[src/rtl/tag_ex_stage.sv]
// Single-entry tag execute stage: derives the result tag from the operand tags,
// holds it for writeback, and traps tag-check violations until they are acknowledged.
//
// state   | meaning
// --------+-------------------------------------------------------------
// S_EMPTY | no instruction held; ready to capture
// S_FULL  | result tag held; wb_valid_o asserted until writeback accepts
// S_EXC   | violation pending; exc_o asserted, rd never written
module tag_ex_stage #(
  parameter int ALU_MODE_WIDTH = 2,
  parameter int CNT_WIDTH      = 8
) (
  input  logic                      clk,
  input  logic                      rst,
  input  logic                      id_valid_i,
  output logic                      ex_ready_o,
  input  logic [ALU_MODE_WIDTH-1:0] alu_operator_i_mode,
  input  logic                      rs1_tag_i,
  input  logic                      rs2_tag_i,
  input  logic                      rd_old_tag_i,
  input  logic [4:0]                rd_addr_i,
  input  logic                      rd_we_i,
  input  logic                      check_i,
  input  logic                      check_en_i,
  input  logic                      flush_i,
  input  logic                      wb_ready_i,
  output logic                      wb_valid_o,
  output logic                      wb_tag_o,
  output logic [4:0]                wb_addr_o,
  output logic                      wb_we_o,
  output logic                      exc_o,
  input  logic                      exc_ack_i,
  output logic [CNT_WIDTH-1:0]      viol_cnt_o
);

  localparam logic [ALU_MODE_WIDTH-1:0] MODE_OLD = ALU_MODE_WIDTH'(0);
  localparam logic [ALU_MODE_WIDTH-1:0] MODE_AND = ALU_MODE_WIDTH'(1);
  localparam logic [ALU_MODE_WIDTH-1:0] MODE_OR  = ALU_MODE_WIDTH'(2);
  localparam logic [CNT_WIDTH-1:0]      CNT_MAX  = {CNT_WIDTH{1'b1}};

  typedef enum logic [1:0] {
    S_EMPTY = 2'd0,
    S_FULL  = 2'd1,
    S_EXC   = 2'd2
  } state_t;

  state_t               state_q, state_d;
  logic                 result_tag;
  logic                 violation;
  logic                 capture;
  logic                 enter_exc;
  logic                 wb_tag_q;
  logic [4:0]           wb_addr_q;
  logic                 wb_we_q;
  logic [CNT_WIDTH-1:0] viol_cnt_q;

  // CLEAR and any unencoded wider mode value both produce an untainted result
  always_comb begin
    result_tag = 1'b0;
    case (alu_operator_i_mode)
      MODE_OLD: result_tag = rd_old_tag_i;
      MODE_AND: result_tag = rs1_tag_i & rs2_tag_i;
      MODE_OR:  result_tag = rs1_tag_i | rs2_tag_i;
      default:  result_tag = 1'b0;
    endcase
  end

  assign ex_ready_o = (state_q == S_EMPTY) || ((state_q == S_FULL) && wb_ready_i);
  assign capture    = id_valid_i && ex_ready_o && !flush_i;
  assign violation  = check_i && check_en_i && result_tag;
  assign enter_exc  = capture && violation;

  always_comb begin
    state_d = state_q;
    unique case (state_q)
      S_EMPTY: begin
        if (capture) state_d = violation ? S_EXC : S_FULL;
      end
      S_FULL: begin
        if (flush_i)         state_d = S_EMPTY;
        else if (capture)    state_d = violation ? S_EXC : S_FULL;
        else if (wb_ready_i) state_d = S_EMPTY;
      end
      S_EXC: begin
        if (exc_ack_i) state_d = S_EMPTY;
      end
      default: state_d = S_EMPTY;
    endcase
  end

  always_ff @(posedge clk or posedge rst) begin
    if (rst) begin
      state_q    <= S_EMPTY;
      wb_tag_q   <= 1'b0;
      wb_addr_q  <= 5'd0;
      wb_we_q    <= 1'b0;
      viol_cnt_q <= '0;
    end else begin
      state_q <= state_d;
      if (capture) begin
        wb_tag_q  <= result_tag;
        wb_addr_q <= rd_addr_i;
        // a trapped instruction must never look like a pending register write
        wb_we_q   <= rd_we_i && !violation;
      end
      if (enter_exc && (viol_cnt_q != CNT_MAX)) viol_cnt_q <= viol_cnt_q + CNT_WIDTH'(1);
    end
  end

  assign wb_valid_o = (state_q == S_FULL);
  assign exc_o      = (state_q == S_EXC);
  assign wb_tag_o   = wb_tag_q;
  assign wb_addr_o  = wb_addr_q;
  assign wb_we_o    = wb_we_q;
  assign viol_cnt_o = viol_cnt_q;

endmodule
[config.mk]
export PLATFORM = ihp-sg13g2
export DESIGN_NAME = tag_ex_stage
export DESIGN_NICKNAME = d
export VERILOG_FILES = /design/src/rtl/tag_ex_stage.sv
export SDC_FILE = /design/constraint.sdc
export NUM_CORES = 1
export LEC_CHECK = 0
export ABC_AREA = 1
export BUFFER_PORTS_ARGS = -buffer_cell sg13g2_buf_2
export CAP_MARGIN = 20
export CORE_MARGIN = 22
export CORE_UTILIZATION = 40
export CTS_CLUSTER_SIZE = 5
export DETAILED_ROUTE_END_ITERATION = 10
export GPL_TIMING_DRIVEN = 0
export PLACE_DENSITY = 0.75
export SLEW_MARGIN = 20
export SYNTH_ARGS = -nofsm -noshare
export SYNTH_HDL_FRONTEND = slang
export SYNTH_SLANG_ARGS = --single-unit
[constraint.sdc]
create_clock -name clk -period 1.1 [get_ports clk]
set_input_delay 0.11 -clock clk [delete_from_list [all_inputs] [get_ports clk]]
set_output_delay 0.11 -clock clk [all_outputs]
set_load 0.01 [all_outputs]
==> flow_summary.json, run 1 <==
{
  "clkLatencyLatePin_ns": 0.18,
  "status": "completed",
  "netlist_area_um2": 1620,
  "power_frac_comb_pct": 16.1,
  "fmax_mhz": 984,
  "leakagePower_nw": 120,
  "drtIter0Drc": 30,
  "critPathKind": "flip-flop to flip-flop",
  "final_nets": 175,
  "die_x_um": 108,
  "cts_made_buffers": 5,
  "clock_skew_ns": 0.00736,
  "yosys.area.top_type_share_pct": 51.3,
  "final_util_pct": 53.9,
  "yosysMostFrequentCell": "nand2_1",
  "ant_nets": 0,
  "routabilityCongestion": 0.491,
  "netlist_top_cells_count": "nand2_1, dfrbpq_1, inv_1, nor2_1, nor2b_1",
  "hold_ws_ns": 0.104,
  "fin_crit_ns": 1.02,
  "fin_ws_ns": 0.0841,
  "path_clk_slew_ns": 0.06,
  "seqPwrFrac_pct": 67.5,
  "vias": 812,
  "dieArea_um2": 11600,
  "nFillCells": 230,
  "switching_share_pct": 20.3,
  "power.switching_uw": 296,
  "insertedDiodeCount": 0,
  "dp_hpwl_um": 2820,
  "setup_viol": 0,
  "min_path_type": "input port to flip-flop",
  "drive_above_1_share_pct": 33.8,
  "avgSynthCellArea_um2": 15.2,
  "htree_levels": 2,
  "cts_tree": "built",
  "max_slew_margin_pct": 90.9,
  "grt_use_total_pct": 4.45,
  "p_per_area_nw_per_um2": 707,
  "cts.sinks": 17,
  "tns_ns": 0,
  "critical_path_peak_fanout": 6,
  "yosysWarnings": 1,
  "cts-root-buf": "buf_2",
  "hold_viol_final": 0,
  "taps": 0,
  "maxCapViolCount": 0,
  "drv_slew": 0,
  "viasPerCell": 5.17,
  "arrival_ns": 1.08,
  "wl_per_cell_um": 21.8,
  "p_int_mw": 1.16,
  "rsz0062_at_grt": "no",
  "die_h_um": 108,
  "synth_nets": 126,
  "area_growth_pct": 27.2,
  "ios": 37,
  "core_um2": 3830,
  "startpoint_type": "flip-flop",
  "synthFlopType": "dfrbpq_1",
  "synth_cells": 107,
  "worst_slew_pin_slew_ns": 0.227,
  "grt_pass1_vias": 852,
  "ys_types": 19,
  "period_share_pct": 92.4,
  "ys_seq_elements": 17,
  "grt_first_pass_wirelength_um": 5420,
  "peakVddDrop_mv": 5.08,
  "grt-ovfl-total": 0,
  "cts_buffer_depth": 2,
  "placementRows": 16,
  "grt_max_degree": 9,
  "seq_area_frac_synth_pct": 51.3,
  "drv_fanout": 0,
  "wl_um": 3420,
  "synth_area_leaders": "dfrbpq_1, nand2_1, mux2_1, nor2b_1, inv_1",
  "drc": 0,
  "synth_top_area_cell": "dfrbpq_1",
  "worst_setup_path_end_kind": "flip-flop",
  "io_buffers": 36,
  "dp_slack_ns": -0.0775,
  "antenna_found_initial": 0,
  "power_frac_clock_pct": 16.5,
  "start_util_pct": 42.4,
  "p_total_mw": 1.46,
  "hold_buffers": 0,
  "drtPass1Iterations": 3,
  "crit_required_ns": 1.16
}
==> area by class of cell <==
| type | instances | area [µm²] | area share [%] |
|---|---|---|---|
| clock inverters | 3 | 16.3 | 0.791 |
| repair buffers | 42 | 374 | 18.1 |
| multi-input cells | 77 | 717 | 34.7 |
| clock buffers | 5 | 45.4 | 2.20 |
| inverters | 12 | 67.1 | 3.25 |
| plain buffers | 1 | 9.07 | 0.439 |
| flip-flops and latches | 17 | 836 | 40.5 |
==> through the flow <==
| step | cells | area, µm² |
|---|---|---|
| final | 157 | 2060 |
| after global routing | 157 | 2060 |
| after CTS | 157 | 2060 |
| after detailed placement | 146 | 1970 |
| after global placement | 143 | 1950 |
| after floorplan | 107 | 1620 |
==> cell usage in the layout (no fill, tap or decap) <==
| cell | synthesis | final |
|---|---|---|
| inv_1 | 11 | 14 |
| o21ai_1 | 4 | 4 |
| dfrbpq_1 | 17 | 15 |
| nor3_2 | 1 | 1 |
| nor2b_1 | 7 | 7 |
| nand3b_1 | 1 | 1 |
| nor2_2 | 2 | 2 |
| xor2_1 | 2 | 2 |
| buf_2 | 1 | 44 |
| mux2_1 | 5 | 5 |
| nand2_2 | 2 | 2 |
| and2_2 | 0 | 1 |
| inv_2 | 1 | 1 |
| nand2b_1 | 3 | 3 |
| xnor2_1 | 2 | 2 |
| a21oi_1 | 4 | 4 |
| nand3_1 | 5 | 5 |
| dfrbpq_2 | 0 | 2 |
| buf_1 | 0 | 4 |
| nor2_1 | 8 | 8 |
| nand2_1 | 30 | 30 |
==> repair_timing <==
item | CTS | global route
setup buffers | 3 | 0
resized for setup | 0 | 5
endpoints found under the setup margin | 7 | 13
pin swaps | 2 | 3
==> flip-flops by register name, indices dropped and copies added, names as in the netlist <==
register and cells:
viol_cnt_o 8, wb_addr_o 5, state_q 2, wb_tag_o 1
wb_we_o 1
==> logic make-up (layout without fill, tap and decap cells) <==
group | Yosys count | count (layout) | synth area share, %
and+or+nand+nor | 60 | 60 | 30.4
AOI/OAI and AO/OA | 8 | 8 | 4.47
buffers and inverters | 13 | 63 | 4.69
muxes | 5 | 5 | 5.59
DFF | 17 | 17 | 51.3
xor gates and xnor gates | 4 | 4 | 3.58
==> worst max-delay path, stage by stage (launching register included) <==
cell	delay [ns]
dfrbpq_2	0.23
nand2_2	0.08
nor3_2	0.12
nand3_1	0.16
nor2_2	0.11
inv_2	0.04
nand2_2	0.07
nand2_1	0.06
nand2_1	0.03
==> final timing paths <==
kind / from / end / slack [ns] / cells past startpoint
max: viol_cnt_o[0]$_DFFE_PP0P_ / viol_cnt_o[1]$_DFFE_PP0P_ / 0.08 / 8
min: rd_we_i / wb_we_o$_DFFE_PP0P_ / 0.10 / 3
max reg2reg: viol_cnt_o[0]$_DFFE_PP0P_ / viol_cnt_o[1]$_DFFE_PP0P_ / 0.08 / 8
min reg2reg: wb_we_o$_DFFE_PP0P_ / wb_we_o$_DFFE_PP0P_ / 0.30 / 2
max in group asynchronous: rst / wb_addr_o[3]$_DFFE_PP0P_ / 0.66 / 3
min in group asynchronous: rst / wb_we_o$_DFFE_PP0P_ / 0.14 / 2
==> power by group through the flow <==
| stage | clock network (mW) | logic, mW | registers, mW |
|---|---|---|---|
| 2_1_floorplan | 0 | 0.103 | 1.00 |
| 4_1_cts | 0.245 | 0.238 | 0.982 |
| 6_report | 0.240 | 0.235 | 0.985 |
| 3_5_place_dp | 0 | 0.236 | 0.995 |
| 3_3_place_gp | 0 | 0.227 | 0.991 |
| 5_1_grt | 0.276 | 0.262 | 0.992 |
==> layer usage <==
layer | part of all wire [%] | vias up | track usage [%] | routed length [µm]
Metal1 | - | 443 | - | -
Metal2 | 54 | 355 | 11.6 | 1830
Metal3 | 45 | 14 | 6.83 | 1540
Metal4 | 1.6 | 0 | 0 | 54
Metal5 | 0 | - | 0 | 0
No activity file was read; power rests on OpenSTA's default activity.
==> run 2: changes to the inputs <==
ABC_AREA = 0   (was 1)
CORE_AREA = 22 22 85 88   (was not set)
CORE_MARGIN = not set   (was 22)
CORE_UTILIZATION = not set   (was 40)
DIE_AREA = 0 0 107 110   (was not set)
PLACE_DENSITY = 0.72   (was 0.75)
==> run 2 against run 1 <==
Effect of this change:
- area after synthesis fell by 11%
- global-route usage fell by 0.79 points
- fmax rose by 0.30%
- worst setup slack improved by 0.0031 ns
- sequential share of layout area rose by 3.5 points
- flip-flop and latch count did not move
- critical path type unchanged
- clock skew fell by 0.0052 ns
- count of clock-buffer cells in the layout did not move
- die area rose by 1.4%
- clock power fell by 3%
==> flow_summary.json, run 2 <==
{
  "crit_family": "simple AND/OR/NAND/NOR gates",
  "io_buffers": 36,
  "grt-ovfl-total": 0,
  "synth_nets": 92,
  "final_area_um2": 1900,
  "seq_area_frac_synth_pct": 57.5,
  "yosys.area.top_type_share_pct": 57.5,
  "cts_tree": "built",
  "multi_input_area_um2": 581,
  "insertedDiodeCount": 0,
  "clock_skew_ns": 0.00215,
  "cts-root-buf": "buf_2",
  "cts_made_buffers": 5,
  "drc": 0,
  "p_per_area_nw_per_um2": 757,
  "synth_area_leaders": "dfrbpq_1, mux2_1, xnor2_1, nand2_1, and2_1",
  "grt_max_degree": 9,
  "status": "completed",
  "htree_levels": 2,
  "core_um2": 4040,
  "mostFrequentLayoutCell": "buf_2",
  "yosysMostFrequentCell": "dfrbpq_1",
  "worst_slew_pin_slew_ns": 0.221,
  "setup_viol": 0,
  "dp_hpwl_um": 2410,
  "wl_metal3_um": 1300,
  "wl_um": 2970,
  "routabilityCongestion": 0.500,
  "clkLatencyLatePin_ns": 0.18,
  "vias": 626,
  "fin_crit_ns": 1.01,
  "ys_types": 25,
  "dr_wl_metal4_um": 23,
  "grt_use_total_pct": 3.66,
  "antenna_found_initial": 0,
  "netlist_top_cells_count": "dfrbpq_1, mux2_1, nand2_1, inv_1, xnor2_1",
  "arrival_ns": 1.08,
  "cp_num_buf_inv": 1,
  "drive_above_1_share_pct": 39.8,
  "critical_path_peak_fanout": 6,
  "netlist_area_um2": 1450,
  "area_growth_pct": 31.5,
  "largest_reg_flops": 8,
  "max_slew_margin_pct": 91.2,
  "final_nets": 141,
  "startpoint_type": "flip-flop",
  "wl_per_cell_um": 24.1,
  "peakVddDrop_mv": 9.38,
  "die_h_um": 110,
  "synth_top_area_cell": "dfrbpq_1",
  "fmax_mhz": 987,
  "cts_buffer_depth": 2,
  "synthFlopType": "dfrbpq_1",
  "final_cell_mix": "buf_2, dfrbpq_1, inv_1, mux2_1, nand2_1",
  "yosysWarnings": 1,
  "ys_seq_elements": 17,
  "maxCapViolCount": 0,
  "leakagePower_nw": 145,
  "crit_path_max_incr_delay_ns": 0.21,
  "drtPass1Iterations": 3,
  "path_clk_slew_ns": 0.05,
  "final-seq-area_um2": 838,
  "grt_pass1_vias": 689,
  "placementRows": 17,
  "cts.sinks": 17,
  "period_share_pct": 92.1,
  "hold_viol_final": 0,
  "avgSynthCellArea_um2": 19.8,
  "nFillCells": 235,
  "min_path_type": "input port to flip-flop",
  "viasPerCell": 5.09,
  "postPlaceCellArea_um2": 1800,
  "timing.critical_path.cells": "and4_1, and3_1, a221oi_1, buf_2, nand4_1, xnor2_1",
  "wl_metal2_um": 1650,
  "grt_first_pass_wirelength_um": 4400,
  "drtIter0Drc": 16,
  "slowest_stage": "dfrbpq_2",
  "hold_ws_ns": 0.0961,
  "die_x_um": 107,
  "crit_required_ns": 1.17,
  "taps": 0,
  "ios": 37,
  "drv_slew": 0,
  "drv_fanout": 0,
  "worst_setup_path_end_kind": "flip-flop",
  "critPathKind": "flip-flop to flip-flop",
  "start_util_pct": 35.8,
  "ant_nets": 0,
  "dieArea_um2": 11800,
  "synth_cells": 73
}
run 2: final cells by class:
type                            count  share of cell area [%]
Buffer                              1                   0.381
Clock buffer                        5                    2.38
Clock inverter                      3                   0.858
Inverter                            5                    1.43
Multi-Input combinational cell     50                    30.5
Sequential cell                    17                    44.0
Timing Repair Buffer               42                    20.4
run 2: final timing paths:
check / start / end / slack [ns] / depth (start not counted)
min in group asynchronous: rst / wb_addr_o[4]$_DFFE_PP0P_ / 0.15 / 2
hold / removal: rd_we_i / wb_we_o$_DFFE_PP0P_ / 0.1 / 3
hold reg to reg: viol_cnt_o[5]$_DFFE_PP0P_ / viol_cnt_o[5]$_DFFE_PP0P_ / 0.30 / 1
setup / recovery: viol_cnt_o[2]$_DFFE_PP0P_ / viol_cnt_o[3]$_DFFE_PP0P_ / 0.09 / 6
max in group asynchronous: rst / viol_cnt_o[7]$_DFFE_PP0P_ / 0.67 / 3
setup reg to reg: viol_cnt_o[2]$_DFFE_PP0P_ / viol_cnt_o[3]$_DFFE_PP0P_ / 0.09 / 6
run 2: timing repair:
action	in CTS	in global routing
resized for setup	1	5
hold buffers	0	0
pin swaps	1	2
endpoints found under the setup margin	7	9
setup buffers	1	2
cloned	0	0
run 2: metal layers:
metal   GRT usage [%]  part of all wire, %  vias up
Metal5              0                    0        -
Metal4              0                 0.77        0
Metal3           5.76                   44        5
Metal2           9.23                   55      262
Metal1              -                    -      359
run 2: tightest hold or removal path: stages:
cell and delay [ns]:
buf_2 0.06, nand2_1 0.03, o21ai_1 0.05
run 2: per-stage QoR:
step                setup TNS, ns  util [%]  std cells  total power, mW  setup WS, ns
CTS                             0      46.3        121             1.44        0.0271
finish                          0      47.1        123             1.44        0.0872
detailed placement         -0.598      44.5        112             1.20        -0.155
global route             -0.00202      47.1        123             1.50      -0.00202
global placement           -0.385      43.9        109             1.19        -0.120
floorplan                       0         -         73             1.09       0.00208
run 2: cells by family (layout without fill, tap and decap cells):
group	count (synthesis)	after routing	share of synthesized area [%]
buf+inv	6	56	2.38
compound gates	6	6	4.51
mux	8	8	10.0
flops	17	17	57.5
xor+xnor	6	6	6.02
simple gates	30	30	19.5
run 2: power breakdown:
part	switching (mW)	internal, mW
Clock	0.134	0.0983
Combinational	0.101	0.125
Sequential	0.0364	0.946
==> run 3: changes to the inputs <==
GPL_ROUTABILITY_DRIVEN = 0   (was not set)
MAX_ROUTING_LAYER = Metal4   (was not set)
==> run 3 against run 2 <==
Effect of this change:
- hold slack lost 0.00095 ns
- global-route usage rose by 1.4 points
- non-clock buffer count is the same
- critical endpoint unchanged
==> flow_summary.json, run 3 (same netlist as run 2, synthesis figures left out) <==
{
  "vias": 626,
  "multi_input_area_um2": 581,
  "mostFrequentLayoutCell": "buf_2",
  "wl_um": 2970,
  "drv_slew": 0,
  "crit_required_ns": 1.17,
  "grt-ovfl-total": 0,
  "place_inst": 112,
  "drv_fanout": 0,
  "largest_reg_flops": 8,
  "maxCapViolCount": 0,
  "antenna_found_initial": 0,
  "peakVddDrop_mv": 9.39,
  "worst_setup_path_end_kind": "flip-flop",
  "hold_viol_final": 0,
  "final_area_um2": 1900,
  "die_x_um": 107,
  "max_slew_margin_pct": 91.1,
  "p_total_mw": 1.44,
  "clock_skew_ns": 0.00220,
  "reg2reg_slack_ns": 0.09,
  "worst_slew_pin_slew_ns": 0.222,
  "cts-root-buf": "buf_2",
  "htree_levels": 2,
  "fin_crit_ns": 1.01,
  "final_nets": 141,
  "dr_wl_metal4_um": 24,
  "fin_ws_ns": 0.0866,
  "highest_layer": "Metal4",
  "tns_ns": 0,
  "dieArea_um2": 11800,
  "dp_hpwl_um": 2410,
  "cts_made_buffers": 5,
  "postPlaceCellArea_um2": 1800,
  "grt_pass1_vias": 692,
  "wl_per_cell_um": 24.1,
  "grt_use_total_pct": 5.06,
  "die_h_um": 110,
  "taps": 0,
  "drtIter0Drc": 13,
  "final_util_pct": 47.1,
  "setup_viol": 0,
  "start_util_pct": 35.8,
  "critical_path_peak_fanout": 6,
  "arrival_ns": 1.08,
  "holdPathEnd": "wb_we_o$_DFFE_PP0P_",
  "io_buffers": 36,
  "period_share_pct": 92.1,
  "grt_max_degree": 9,
  "viasPerCell": 5.09,
  "ant_nets": 0,
  "reg2reg_from": "viol_cnt_o[1]$_DFFE_PP0P_",
  "finalNonFillerCells": 123,
  "wl_metal3_um": 1300,
  "insertedDiodeCount": 0,
  "startpoint_type": "flip-flop",
  "rr_worst_depth": 6,
  "nFillCells": 235,
  "hold_ws_ns": 0.0951,
  "path_clk_slew_ns": 0.05,
  "final-seq-area_um2": 838,
  "core_um2": 4040,
  "fmax_mhz": 987,
  "area_growth_pct": 31.5,
  "cts_buffer_depth": 2,
  "ios": 37,
  "status": "completed",
  "clkLatencyLatePin_ns": 0.18,
  "cts.sinks": 17,
  "min_path_type": "input port to flip-flop",
  "drc": 0,
  "wl_metal2_um": 1640,
  "final_cell_mix": "buf_2, dfrbpq_1, inv_1, mux2_1, nand2_1",
  "grt_first_pass_wirelength_um": 4400,
  "critPathKind": "flip-flop to flip-flop",
  "hold_depth": 3,
  "drtPass1Iterations": 3,
  "drive_above_1_share_pct": 39.8,
  "dp_slack_ns": -0.155,
  "hp-start": "rd_we_i",
  "placementRows": 17,
  "hold_buffers": 0,
  "leakagePower_nw": 145,
  "reg2reg_to": "viol_cnt_o[3]$_DFFE_PP0P_",
  "p_per_area_nw_per_um2": 757,
  "cts_tree": "built"
}
## run 3: cell counts in the layout (fill, tap and decap cells not counted)
No cell type changed its count.
## run 3: worst max-delay path: stages, from the launching register on
cell	delay, ns
dfrbpq_2	0.21
and4_1	0.10
and3_1	0.09
a221oi_1	0.14
buf_2	0.14
nand4_1	0.11
xnor2_1	0.11
## run 3: where the power goes
group,switching (mW),internal (mW)
Combinational,0.0997,0.125
Sequential,0.0365,0.946
Clock,0.134,0.0983
Total,0.271,1.17
## run 3: worst max path at each step
stage                                    from                         to  cells after the start
finish              viol_cnt_o[1]$_DFFE_PP0P_  viol_cnt_o[3]$_DFFE_PP0P_                      6
global route           state_q[1]$_DFFE_PP0P_     state_q[0]$_DFFE_PP0P_                      7
CTS                 viol_cnt_o[0]$_DFFE_PP0P_  viol_cnt_o[3]$_DFFE_PP0P_                      6
detailed placement  viol_cnt_o[1]$_DFFE_PP0P_  viol_cnt_o[3]$_DFFE_PP0P_                      5
global placement    viol_cnt_o[0]$_DFFE_PP0P_  viol_cnt_o[3]$_DFFE_PP0P_                      5
floorplan           viol_cnt_o[0]$_DFFE_PP0P_  viol_cnt_o[3]$_DFFE_PP0P_                      5
## run 3: final cells by class
cell class              count  share of cell area, %
inverters                   5                   1.43
multi-input cells          50                   30.5
clock inverters             3                  0.858
repair buffers             42                   20.4
flip-flops and latches     17                   44.0
plain buffers               1                  0.381
clock buffers               5                   2.38
## run 3: per-layer routing
| metal | vias up | global-route usage [%] |
|---|---|---|
| Metal5 | - | - |
| Metal4 | 0 | 0 |
| Metal3 | 5 | 5.76 |
| Metal2 | 262 | 9.23 |
| Metal1 | 359 | - |
## run 3: what timing repair did
action	4_1_cts	5_1_grt
resized for setup	1	5
setup buffers	1	2
endpoints found under the setup margin	7	9
gates cloned	0	0
pin swaps	1	2
